`src/rtl/data_producer_if.sv`:
```
// rtl/data_producer_if.sv - put-side valid/ready handshake between data_producer and its downstream FIFO
interface data_producer_if #(
    parameter int DATA_W = 32
) ();
    logic              put_valid;
    logic [DATA_W-1:0] put_data;
    logic              put_ready;

    modport master (
        output put_valid,
        output put_data,
        input  put_ready
    );

    modport slave (
        input  put_valid,
        input  put_data,
        output put_ready
    );
endinterface

```
`src/rtl/data_producer.sv`:
```
// rtl/data_producer.sv - arithmetic sequence generator feeding a FIFO over a valid/ready put handshake
// Optional inter-word throttling (gap port, GAP state) is built when PRODUCER_THROTTLE_EN is defined.
module data_producer #(
    parameter int DATA_W = 32,
    parameter int CNT_W  = 16
) (
    input  logic              clk,
    input  logic              rst,
    input  logic              start,
    input  logic [DATA_W-1:0] start_val,
    input  logic [DATA_W-1:0] step,
    input  logic [CNT_W-1:0]  count,
`ifdef PRODUCER_THROTTLE_EN
    input  logic [3:0]        gap,
`endif
    data_producer_if.master   put,
    output logic              busy,
    output logic              done,
    output logic [CNT_W-1:0]  sent_cnt
);

    localparam logic [CNT_W-1:0] CNT_ONE = {{(CNT_W-1){1'b0}}, 1'b1};

    typedef enum logic [1:0] {
        IDLE = 2'd0,
        RUN  = 2'd1,
        DONE = 2'd2
`ifdef PRODUCER_THROTTLE_EN
        , GAP = 2'd3
`endif
    } state_t;

    state_t            state;
    logic [DATA_W-1:0] step_r;
    logic [CNT_W-1:0]  remaining;
`ifdef PRODUCER_THROTTLE_EN
    logic [3:0]        gap_r;
    logic [3:0]        gap_cnt;
`endif

    always_ff @(posedge clk) begin
        if (rst) begin
            state         <= IDLE;
            put.put_valid <= 1'b0;
            put.put_data  <= '0;
            step_r        <= '0;
            remaining     <= '0;
            sent_cnt      <= '0;
            busy          <= 1'b0;
            done          <= 1'b0;
`ifdef PRODUCER_THROTTLE_EN
            gap_r         <= 4'd0;
            gap_cnt       <= 4'd0;
`endif
        end else begin
            done <= 1'b0;
            case (state)
                IDLE: begin
                    if (start) begin
                        sent_cnt <= '0;
                        if (count != '0) begin
                            step_r        <= step;
                            put.put_data  <= start_val;
                            remaining     <= count;
                            put.put_valid <= 1'b1;
                            busy          <= 1'b1;
                            state         <= RUN;
`ifdef PRODUCER_THROTTLE_EN
                            gap_r         <= gap;
`endif
                        end else begin
                            // empty sequence: report completion without ever offering a word
                            done  <= 1'b1;
                            state <= DONE;
                        end
                    end
                end

                RUN: begin
                    if (put.put_ready) begin
                        put.put_data <= put.put_data + step_r;
                        remaining    <= remaining - CNT_ONE;
                        sent_cnt     <= sent_cnt + CNT_ONE;
                        if (remaining == CNT_ONE) begin
                            put.put_valid <= 1'b0;
                            busy          <= 1'b0;
                            done          <= 1'b1;
                            state         <= DONE;
                        end
`ifdef PRODUCER_THROTTLE_EN
                        else if (gap_r != 4'd0) begin
                            put.put_valid <= 1'b0;
                            gap_cnt       <= gap_r;
                            state         <= GAP;
                        end
`endif
                    end
                end

`ifdef PRODUCER_THROTTLE_EN
                // idle for exactly gap_r cycles with valid low before offering the next word
                GAP: begin
                    if (gap_cnt == 4'd1) begin
                        put.put_valid <= 1'b1;
                        state         <= RUN;
                    end else begin
                        gap_cnt <= gap_cnt - 4'd1;
                    end
                end
`endif

                DONE: begin
                    state <= IDLE;
                end

                default: begin
                    state <= IDLE;
                end
            endcase
        end
    end

endmodule

```
`src/flat_wrapper.sv`:
```
// flat-port wrapper written by rule: the top's interface ports become plain ports
module data_producer_flat 
#(
    parameter int DATA_W = 32,
    parameter int CNT_W  = 16
)
  (clk, rst, start, start_val, step, count, busy, done, sent_cnt, put_put_valid, put_put_data, put_put_ready);
  data_producer_if #(.DATA_W(DATA_W)) put_i ();
  input  logic clk;
  input  logic rst;
  input  logic start;
  input  logic [DATA_W-1:0] start_val;
  input  logic [DATA_W-1:0] step;
  input  logic [CNT_W-1:0] count;
  output logic busy;
  output logic done;
  output logic [CNT_W-1:0] sent_cnt;
  output wire logic [$bits(put_i.put_valid)-1:0] put_put_valid;
  output wire logic [$bits(put_i.put_data)-1:0] put_put_data;
  input wire logic [$bits(put_i.put_ready)-1:0] put_put_ready;
  assign put_put_valid = put_i.put_valid;
  assign put_put_data = put_i.put_data;
  assign put_i.put_ready = put_put_ready;
  data_producer #(.DATA_W(DATA_W), .CNT_W(CNT_W)) u_core (.clk(clk), .rst(rst), .start(start), .start_val(start_val), .step(step), .count(count), .put(put_i), .busy(busy), .done(done), .sent_cnt(sent_cnt));
endmodule
```
`config.mk`:
```
export PLATFORM = asap7
export DESIGN_NAME = data_producer_flat
export DESIGN_NICKNAME = d
export VERILOG_FILES = /design/src/rtl/data_producer_if.sv /design/src/rtl/data_producer.sv /design/src/flat_wrapper.sv
export SDC_FILE = /design/constraint.sdc
export NUM_CORES = 1
export LEC_CHECK = 0
export BUFFER_PORTS_ARGS = -buffer_cell BUFx2_ASAP7_75t_R
export CAP_MARGIN = 10
export CORE_MARGIN = 1.5
export CORE_UTILIZATION = 53
export CORNER = TC
export DETAILED_ROUTE_END_ITERATION = 10
export PLACE_DENSITY_LB_ADDON = 0.1
export SYNTH_ARGS = -nofsm -noshare
export SYNTH_HDL_FRONTEND = slang
export SYNTH_SLANG_ARGS = --single-unit
```
`constraint.sdc`:
```
# times in ps, capacitances in fF
create_clock -name clk -period 395 [get_ports clk]
set_clock_uncertainty 20 [all_clocks]
set_input_delay 19.75 -clock clk [delete_from_list [all_inputs] [get_ports clk]]
set_output_delay 19.75 -clock clk [all_outputs]
set_load 2 [all_outputs]
```
Word-level counts from Yosys, hierarchy flattened --
Cells that the tools add are included.
Word-level totals: register bits 100, bits of input ports 84, output and inout port bits 51, word-level logic and storage cells 50
Operators by class: add/subtract/negate cells 3, equal/unequal tests 6, multiplexer cells 26, reductions and logical operators 8
Operators with widths (number):
- $mux W32 | 3
- $mux W16 | 5
- $pmux W16 S2 | 2
- $pmux W32 S2 | 1
- $add A32 B32 Y32 | 1
- $add A16 B1 Y16 const B | 1
- $eq A16 B1 Y1 const B | 1
- $reduce_bool A16 Y1 | 1
- $sub A16 B1 Y16 const B | 1
- $reduce_and A3 Y1 | 3
- $mux W1 | 8
- $mux W2 | 4
- $reduce_and A5 Y1 | 1
- $ne A2 B1 Y1 const B | 2
- $ne A2 B2 Y1 const B | 2
- $pmux W1 S2 | 2
- $pmux W2 S2 | 1
- $reduce_and A4 Y1 | 1
- $eq A2 B1 Y1 const B | 1
- $logic_not A2 Y1 | 1
- $reduce_bool A2 Y1 | 1

Depth between registers and ports, before layout --
Gate-level depths: netlist (run 1).
word-level depth 4, depth in mapped cells 11, gate-level depth less buffers 11

Least setup slack after synthesis (run 1) --
Ideal clock, no wire load.
path kind register to register, start point register u_core.put.put_data[1] (netlist name), end point register u_core.put.put_data[26] (netlist name), setup time 20.6 ps, arrival time 373.7 ps, data required time 354.4 ps, slack -19.3 ps, cell stages (with the launch flop) 12, buffers on the path 0, period minus slack after synthesis 414.3 ps, cell sequence DFFHQNx1 -> INVx1 -> FAx1 -> MAJx2 -> MAJx2 -> OAI21x1 -> AO221x1 -> AO221x1 -> AO21x1 -> XOR2x2 -> OR4x1 -> AND4x1
Between the ends: word-level cells in the longest chain between the ends 3
RTL lines:
- $add A32 B32 Y32 | line data_producer.sv:81 | put.put_data <= put.put_data + step_r;
- $mux W32 | line data_producer.sv:80 | if (put.put_ready) begin
- $pmux W32 S2 | line data_producer.sv:57 | case (state)
Every way passes these cells. The select of a mux whose other input is x is not followed. A chain may end at the register's enable or synchronous reset.

Final worst setup path (run 1) --
start point register u_core.step_r[0], end point register u_core.put.put_data[26] (netlist name)
Between the ends: word-level cells in the longest chain between the ends 3
RTL lines:
- start, declared | line data_producer.sv:34 | logic [DATA_W-1:0] step_r;
- start signal, assigned | line data_producer.sv:62 | step_r <= step;
- $add A32 B32 Y32 | line data_producer.sv:81
- $mux W32 | line data_producer.sv:80
- $pmux W32 S2 | line data_producer.sv:57
Every way passes these cells. The select of a mux whose other input is x is not followed.

==> results.md, run 1 <==
- Placed cell area: 126 µm²
- Failing checks: negative setup slack
- Final Slew Violations: 0
- Worst R2R Setup Slack: -8 ps
- Initial Util: 53.7%
- Synth Instances: 896
- Cell Area, Synth: 111 µm²
- Port Buffer Count: 134
- Most frequent cells after synthesis: DFFHQNx1 (100), INVx1 (82), NAND2x1 (67), AO21x1 (62), BUFx2 (59)
- Status: finished with violations
- First-pass DRT Iterations: 4
- PwrDens: 8080 nW/µm²
- Die area: 305 µm²
- Startpoint Class: register
- Worst r2r dst: u_core.put.put_data[26]
- Critical Path RT: 431 ps
- Gate power share: 48.8%
- GRT overflow: 0
- CTS Buffer Depth: 2
- CP Max Fanout: 4
- Primary FF master, synth: DFFHQNx1
- Adder-cell area share of the yosys netlist: 3.26%
- Share of post-route cells with drive strength above 1: 56.5%
- Core Rows: 53
- Distinct cells, synth: 42
- CP endpoint kind: register
- Ys Warns: 1
- Iteration-0 DRC Markers: 189
- TritonCTS Buffers: 9
- Post-synthesis simple-gate area fraction: 24.7%
- DRC viols: 0
- Fin crit share: 102%
- Worst-case reg-to-reg path depth: 11
- Peak supply drop: 0.00365 V
- HP Class: in -> reg
- Fin. Hold Viols: 0
- Vias: 9,984
- Routed len/inst: 2.03 µm
- Post-DRT Antenna Nets: 0
- Post-synth net total: 981
- Hold EP: u_core.put.put_data[10]
- Worst-Margin Slew: 172 ps
- CTS tree: done
- Crit path launch: u_core.step_r[0]
- Ports: 135
- Clock power frac: 17.6%
- Slew margin rel.: 46.2%
- Largest net degree at the start of global routing: 95
- Sink Count: 100
- Hold depth: 6
- HP Start: start_val[10]
- Cell area after layout: 145 µm²
- Die height: 17.5 µm
- Reg2reg start: u_core.step_r[0]
- Final setup violation count: 2
- Antenna cells: 0
- Overall routing resource usage: 11.0%
- First-pass GRT wire length: 4.42 mm
- Die Wd: 17.5 µm
- Fin crit period: 403 ps
- Setup tns final: -12.9 ps
- Post-synthesis compound-gate area fraction: 28.9%
- Ys async rst share: 0%
- H-tree depth: 3
- Final net count: 1,357
- Synth top area cells: DFFHQNx1 (26%), OA211x2 (6.0%), NAND2x1 (5.3%)
- DRT Wirelength: 2.81 mm
- RSZ-0062 raised after global routing: yes
- Clock root cell: BUFx4
- Area Growth Syn to Fin: 30.8%
- Layout fillers: 1,176
- Sequential cell area fraction in the yosys report: 26.3%
- Final GP Congestion: 0.582
- Flop pwr share: 33.5%
- Skew-Pair Late Insertion Delay: 70 ps
- Xor/xnor share of the synthesized area: 9.01%
- Post-DP HPWL: 1.96 mm
- Final Non-Filler Cells: 1,383
- Yosys top cell area share: 26.3%
- Net Sw Power: 433 µW
- Clk pin slew, worst setup/hold paths: 35 ps
- Switch share: 36.9%
- WS Path Type: reg -> reg
- Setup WS pre-CTS: -15.7 ps
- Via density: 7.22
- Finished Core Util: 70.3%
- Highest Clock Rate: 2480 MHz
- MaxCap Viol Count: 0
- Synth Register Bits: 100
- Placed cell count: 1,147
- Arrival @ worst endpoint: 439 ps
- Cell taking the most area after synthesis: DFFHQNx1
- Leakage Power: 133 nW
- Most common cell in the netlist: DFFHQNx1
- Final worst slack: -7.64 ps
- Vias in the first global route: 9,331
- Internal power: 739 µW
- Mean post-synth cell area: 0.124 µm²
- Core ar.: 206 µm²
- Main combinational cell family by area after synthesis: compound AO/OA/AOI/OAI gates
cells by family after synthesis:
logic type,after synthesis
AOI/OAI and AO/OA,261
xor gates and xnor gates,62
adders and majority gates,27
buffers and inverters,150
DFF,100
and+or+nand+nor,296
timing repair:
| item | CTS | global route |
|---|---|---|
| hold buffers | 202 | 1 |
| pin swaps | 7 | 43 |
| setup buffers | 7 | 10 |
| resized for setup | 3 | 2 |
| hold endpoints to repair | 85 | 1 |
| setup endpoints to repair | 15 | 15 |
stage by stage:
step	power [mW]	hold WS [ps]
after floorplan	0.811	13.3
after global routing	1.21	0.152
after detailed placement	0.917	35.5
after global placement	0.916	35.4
final	1.17	2.79
after CTS	1.16	0.0253
worst max-delay path: stages, from the launching register on:
cell and delay [ps]:
DFFHQNx1 63, NOR2x1 21, FAx1 31, MAJx2 32, MAJx2 24, OAI21x1 16
AO221x2 43, AO221x1 35, AO21x1 24, XOR2x2 35, OR4x1 16, AND4x1 29
sequential cells by signal (all words and copies together), names as in the netlist:
name / flops
u_core.done: 1
u_core.put.put_data: 32
u_core.put.put_valid: 1
u_core.remaining: 16
u_core.sent_cnt: 16
u_core.state: 2
u_core.step_r: 32
cell usage in the layout, fill, tap and decap left out, drive strengths merged, types with 31 or more instances in the layout:
cell    count
NAND2      67
BUF       444
AND3       38
AND2       47
XOR2       36
OR3        31
OA211      57
DFFHQN    100
AND4       35
AO21       62
INV        85
OA21       31
area by class of cell:
cell class / instances / area (µm²) / area share (%)
tap: 106 / 3.09 / 2.13
sequential: 100 / 29.2 / 20.1
clock inverter: 5 / 0.962 / 0.664
inverter: 82 / 3.63 / 2.50
clock buffer: 11 / 1.56 / 1.08
multi-input combinational: 646 / 73.0 / 50.3
timing repair buffer: 433 / 33.6 / 23.2
how the worst max path moves through the flow:
stage,end,slack [ps],depth (start not counted)
final,u_core.put.put_data[26],-8,11
after CTS,u_core.put.put_data[26],-14,11
after floorplan,u_core.put.put_data[26],-14,11
after detailed placement,u_core.put.put_data[26],-16,11
after global routing,u_core.put.put_data[26],-19,11
after global placement,u_core.put.put_data[26],-10,11
power groups by stage:
stage | Sequential, mW | Combinational, mW | Clock, mW
finish | 0.393 | 0.572 | 0.207
global route | 0.396 | 0.596 | 0.216
CTS | 0.393 | 0.561 | 0.207
detailed placement | 0.406 | 0.511 | 0
global placement | 0.406 | 0.510 | 0
floorplan | 0.401 | 0.410 | 0
layer usage:
layer	wire, µm	vias up	track usage, %
M1	-	3931	-
M2	1070	5360	24.9
M3	1390	599	22.9
M4	249	89	2.63
M5	97	5	2.85
M6	3	0	0
M7	0	-	0
Power figures use the tool's default switching activity.
==> run 2: changes to the inputs <==
- CORE_UTILIZATION: 53 -> 45
==> run 2 against run 1 <==
Compared with the run above: clock power rose by 8%; combinational power barely moved; the run still ends with negative setup slack unresolved; first-iteration DRC count is 12% lower; count of clock-buffer cells in the layout is 1 higher; die area increased by 15%; largest cell class unchanged; hold slack is essentially flat; sequential share of layout area is 0.089 points lower; utilization fell by 9.9 points; sequential cell count did not move; wire length up 1.2%; register-to-register slack got worse by 5 ps; via count down 2.8%.
==> results.md, run 2 (synthesis gave the netlist of run 1 again) <==
- Final Slew Violations: 0 (unchanged)
- Commonest cells after routing, fill and taps aside: BUFx2 (330), DFFHQNx1 (100), BUFx3 (93) (was BUFx2 (337), DFFHQNx1 (99), BUFx3 (87))
- Fin. Hold Viols: 0 (unchanged)
- Vias: 9,708 (was 9,984)
- Vias in the first global route: 9,276 (was 9,331)
- Die height: 18.7 µm (was 17.5 µm)
- Failing checks: negative setup slack (unchanged)
- Post-DP HPWL: 2.07 mm (was 1.96 mm)
- Status: finished with violations (unchanged)
- Peak supply drop: 0.00323 V (was 0.00365 V)
- Arrival @ worst endpoint: 444 ps (was 439 ps)
- Post-DRT Antenna Nets: 0 (unchanged)
- MaxCap Viol Count: 0 (unchanged)
- Core Rows: 57 (was 53)
- Clk pin slew, worst setup/hold paths: 35 ps (about the same)
- PwrDens: 8140 nW/µm² (was 8080 nW/µm²)
- GRT overflow: 0 (unchanged)
- Core ar.: 241 µm² (was 206 µm²)
- Leakage Power: 134 nW (was 133 nW)
- Ports: 135 (unchanged)
- HP Class: in -> reg (unchanged)
- WS Path Type: reg -> reg (unchanged)
- Final setup violation count: 5 (was 2)
- RSZ-0062 raised after global routing: yes (unchanged)
- Area Growth Syn to Fin: 31.3% (was 30.8%)
- TritonCTS Buffers: 9 (unchanged)
- Iteration-0 DRC Markers: 167 (was 189)
- First-pass GRT wire length: 4.47 mm (was 4.42 mm)
- Die area: 350 µm² (was 305 µm²)
- First-pass DRT Iterations: 4 (unchanged)
- Fin crit period: 408 ps (was 403 ps)
- Slew margin rel.: 66.3% (was 46.2%)
- H-tree depth: 3 (unchanged)
- Fin crit share: 103% (was 102%)
- Port Buffer Count: 134 (unchanged)
- Final worst slack: -12.6 ps (was -7.64 ps)
- DRT Wirelength: 2.85 mm (was 2.81 mm)
- CP endpoint kind: register (unchanged)
- Hold Slack: 2.76 ps (was 2.79 ps)
- Overall routing resource usage: 9.80% (was 11.0%)
- Layout fillers: 1,373 (was 1,176)
- Critical Path RT: 432 ps (was 431 ps)
- Pwr Total: 1.18 mW (was 1.17 mW)
- CP Max Fanout: 3 (was 4)
- Multi-input combinational cell area: 73.0 µm² (about the same)
- Routed len/inst: 2.05 µm (was 2.03 µm)
- Share of post-route cells with drive strength above 1: 56.3% (was 56.5%)
- Skew-Pair Late Insertion Delay: 71 ps (was 70 ps)
- Worst-Margin Slew: 108 ps (was 172 ps)
- M4 WL post-DR: 195 µm (was 249 µm)
- Largest net degree at the start of global routing: 61 (was 95)
- Die Wd: 18.7 µm (was 17.5 µm)
- Clock root cell: BUFx4 (unchanged)
- Most common cell after layout, fill and taps aside: BUFx2 (unchanged)
- Placed cell count: 1,162 (was 1,147)
- Initial Util: 46.0% (was 53.7%)
- CTS tree: done (unchanged)
- Largest registers: u_core.put.put_data: 32 flops, u_core.step_r: 32 flops (unchanged)
- Via density: 6.99 (was 7.22)
- CTS Buffer Depth: 2 (unchanged)
- Highest Clock Rate: 2450 MHz (was 2480 MHz)
- Final Non-Filler Cells: 1,389 (was 1,383)
- DRC viols: 0 (unchanged)
- Reg area: 29.2 µm² (about the same)
- Antenna cells: 0 (unchanged)
- Top layer in use: M5 (was M6)
- DRT M2 WL: 1.14 mm (was 1.07 mm)
- Final GP Congestion: 0.562 (was 0.582)
- Sink Count: 100 (unchanged)
- M3 WL: 1.42 mm (was 1.39 mm)
- Final net count: 1,355 (was 1,357)
- Startpoint Class: register (unchanged)
[run 2: changes by cell type in the layout (fill, tap and decap cells not counted), sizes merged]
cell and delta:
INV -2, BUF -1, CKINVDC +1
[run 2: final timing paths]
check                                       startpoint                       to  slack, ps  depth (start not counted)
worst max-delay path            u_core.put.put_data[0]  u_core.put.put_data[26]        -13                         11
worst min-delay path                      start_val[2]   u_core.put.put_data[2]          3                          6
worst max register to register  u_core.put.put_data[0]  u_core.put.put_data[26]        -13                         11
worst min register to register    u_core.put.put_valid     u_core.put.put_valid         47                          2
[run 2: worst max-delay path, cell delays in order (launching register included)]
cell and delay, ps:
DFFHQNx1 62, NOR2x1 20, FAx1 31, MAJx2 32
MAJx2 25, OAI21x1 16, AO221x1 42, AO221x1 38
AO21x1 25, XOR2x2 36, OR4x1 16, AND4x1 29
[run 2: final cells by class]
type                       instances  area share [%]
clock inverter                     4           0.771
tap                              114            2.28
timing repair buffer             431            23.0
multi-input combinational        646            50.2
clock buffer                      12            1.31
sequential                       100            20.0
inverter                          82            2.49
[run 2: where the power goes]
part,switching [mW],total [mW],internal (mW)
Combinational,0.273,0.569,0.296
Sequential,0.0380,0.391,0.353
Clock,0.119,0.224,0.105
[run 2: timing repair]
| item | 4_1_cts | 5_1_grt |
|---|---|---|
| setup endpoints to repair | 14 | 17 |
| gates resized for setup | 2 | 1 |
| pin swaps | 30 | 33 |
| endpoints found under the hold margin | 84 | 0 |
| setup buffers | 8 | 7 |
| hold buffers | 196 | 0 |
[run 2: routing by layer]
layer,vias up,track usage (%)
M1,3927,-
M3,415,20.9
M4,78,2.33
M5,0,2.19
M2,5288,21.8
M6,0,0
M7,-,0
[run 2: metrics by stage]
step                instance area [µm²]  setup slack [ps]  util [%]  TNS, ps
finish                              146             -12.6      60.4    -33.0
global placement                    127             -17.1      52.6    -23.0
detailed placement                  127             -20.0      52.6    -40.9
CTS                                 145             -8.05      60.1    -23.6
floorplan                           111             -13.5         -    -19.5
global route                        146             -22.4      60.4     -112
==> run 3: changes to the inputs <==
- BUFFER_PORTS_ARGS: -buffer_cell BUFx2_ASAP7_75t_R -> unset
- DONT_BUFFER_PORTS: unset -> 1
==> run 3 against run 2 <==
Compared with the run above: the run still ends with negative setup slack unresolved; maximum frequency shrank 0.26%; power is 0.23% higher; utilization shrank 0.95 points; clock power is 7% lower; die area is the same; highest routed layer unchanged.
==> results.md, run 3 (synthesis gave the netlist of run 1 again) <==
- Final worst slack: -13.6 ps (was -12.6 ps)
- Overall routing resource usage: 9.95% (was 9.80%)
- Core ar.: 241 µm² (unchanged)
- PwrDens: 8280 nW/µm² (was 8140 nW/µm²)
- MaxCap Viol Count: 0 (unchanged)
- TritonCTS Buffers: 9 (unchanged)
- Arrival @ worst endpoint: 444 ps (about the same)
- Crit path cell chain: NOR2x1 -> FAx1 -> MAJx2 -> MAJx2 -> OAI21x1 -> AO221x2 -> AO221x1 -> AO21x1 -> XOR2x2 -> OR4x1 -> AND4x1 (was NOR2x1 -> FAx1 -> MAJx2 -> MAJx2 -> OAI21x1 -> AO221x1 -> AO221x1 -> AO21x1 -> XOR2x2 -> OR4x1 -> AND4x1)
- Core Rows: 57 (unchanged)
- Final Slew Violations: 0 (unchanged)
- Failing checks: negative setup slack (unchanged)
- Skew-Pair Late Insertion Delay: 70 ps (was 71 ps)
- Fin. Hold Viols: 0 (unchanged)
- Die area: 350 µm² (unchanged)
- Largest net degree at the start of global routing: 57 (was 61)
- RSZ-0062 raised after global routing: yes (unchanged)
- Vias: 9,791 (was 9,708)
- Startpoint Class: register (unchanged)
- Worst-Margin Slew: 182 ps (was 108 ps)
- Die Wd: 18.7 µm (unchanged)
- Sink Count: 100 (unchanged)
- DRC viols: 0 (unchanged)
- Finished Core Util: 59.5% (was 60.4%)
- Final setup violation count: 9 (was 5)
- Share of post-route cells with drive strength above 1: 55.6% (was 56.3%)
- DRT Wirelength: 2.97 mm (was 2.85 mm)
- Worst R2R Setup Slack: -14 ps (was -13 ps)
- Slew margin rel.: 43.2% (was 66.3%)
- CTS Buffer Depth: 2 (unchanged)
- Largest registers: u_core.put.put_data: 32 flops, u_core.step_r: 32 flops (unchanged)
- Die height: 18.7 µm (unchanged)
- CTS tree: done (unchanged)
- Setup WS pre-CTS: -21.6 ps (was -20.0 ps)
- Via density: 7.18 (was 6.99)
- CP dominant cell by count: MAJx2
- Final GP Congestion: 0.573 (was 0.562)
- Post-DP HPWL: 2.10 mm (was 2.07 mm)
- First-pass DRT Iterations: 4 (unchanged)
- Commonest cells after routing, fill and taps aside: BUFx2 (307), DFFHQNx1 (100), BUFx3 (89) (was BUFx2 (330), DFFHQNx1 (100), BUFx3 (93))
- Most common cell after layout, fill and taps aside: BUFx2 (unchanged)
- Area Growth Syn to Fin: 29.3% (was 31.3%)
- Clock root cell: BUFx4 (unchanged)
- Max incr delay on CP: 62 ps (about the same)
- H-tree depth: 3 (unchanged)
- CP endpoint kind: register (unchanged)
- Highest Clock Rate: 2450 MHz (about the same)
- First-pass GRT wire length: 4.51 mm (was 4.47 mm)
- Port Buffer Count: 0 (was 134)
- Antenna cells: 0 (unchanged)
- Final net count: 1,329 (was 1,355)
- CP Max Fanout: 4 (was 3)
- Iteration-0 DRC Markers: 192 (was 167)
- Peak supply drop: 0.00275 V (was 0.00323 V)
- Clk pin slew, worst setup/hold paths: 34 ps (was 35 ps)
- Ports: 135 (unchanged)
- HP Class: in -> reg (unchanged)
- Fin crit share: 103% (about the same)
- Initial Util: 46.0% (unchanged)
- Status: finished with violations (unchanged)
- WS Path Type: reg -> reg (unchanged)
- GRT overflow: 0 (unchanged)
- Critical Path RT: 431 ps (was 432 ps)
- Post-DRT Antenna Nets: 0 (unchanged)
- Fin crit period: 409 ps (was 408 ps)
- Vias in the first global route: 9,059 (was 9,276)
- Routed len/inst: 2.18 µm (was 2.05 µm)
- Leakage Power: 132 nW (was 134 nW)
- Max stage delay cell, worst path: DFFHQNx1 (unchanged)
==> run 3: path summary, 6_finish.rpt <==
kind | end | startpoint | cells after the start
setup / recovery | u_core.put.put_data[26] | u_core.step_r[0] | 11
setup reg to reg | u_core.put.put_data[26] | u_core.step_r[0] | 11
hold reg to reg | u_core.put.put_data[7] | u_core.put.put_data[7] | 1
hold / removal | u_core.put.put_data[2] | start_val[2] | 6
==> run 3: area by class of cell <==
class                      instances  area, µm²
clock buffer                      11       1.56
clock inverter                     5      0.991
fill                            1260       97.7
inverter                          82       3.63
multi-input combinational        646       73.1
sequential                       100       29.2
tap                              114       3.32
timing repair buffer             405       31.5
==> run 3: repair_timing <==
item	CTS	global route
setup buffers	6	4
hold buffers	212	97
endpoints found under the hold margin	100	55
gates resized for setup	2	5
pin swaps	22	34
setup endpoints to repair	15	23
==> run 3: metal layers <==
layer | GRT usage, % | routed length (µm)
M2 | 20.9 | 1110
M3 | 21.3 | 1490
M4 | 3.02 | 247
M5 | 2.80 | 120
M6 | 0 | 0
M7 | 0 | 0
==> run 3: stage by stage <==
stage | instances | total power, mW | hold slack, ps | area (µm²) | setup TNS (ps)
final | 1363 | 1.19 | 3.04 | 143 | -46.8
after detailed placement | 1031 | 0.892 | 1.75 | 117 | -67.9
after global routing | 1363 | 1.23 | -0.222 | 143 | -215
after floorplan | 896 | 0.811 | 13.3 | 111 | -19.5
after global placement | 1031 | 0.888 | 1.30 | 117 | -25.2
after CTS | 1265 | 1.16 | -80.8 | 136 | -45.4
==> run 3: power by group <==
group / switching [mW] / internal [mW] / total (mW)
sequential: 0.0392 / 0.353 / 0.393
clock: 0.122 / 0.0866 / 0.209
combinational: 0.278 / 0.308 / 0.586
==> run 3: critical path, delay by kind of cell (launching register included) <==
kind,cells,cell delay (ps)
DFF,1,62
adders and majority gates,3,89
AOI/OAI and AO/OA,4,121
xor gates and xnor gates,1,36
and+or+nand+nor,3,65
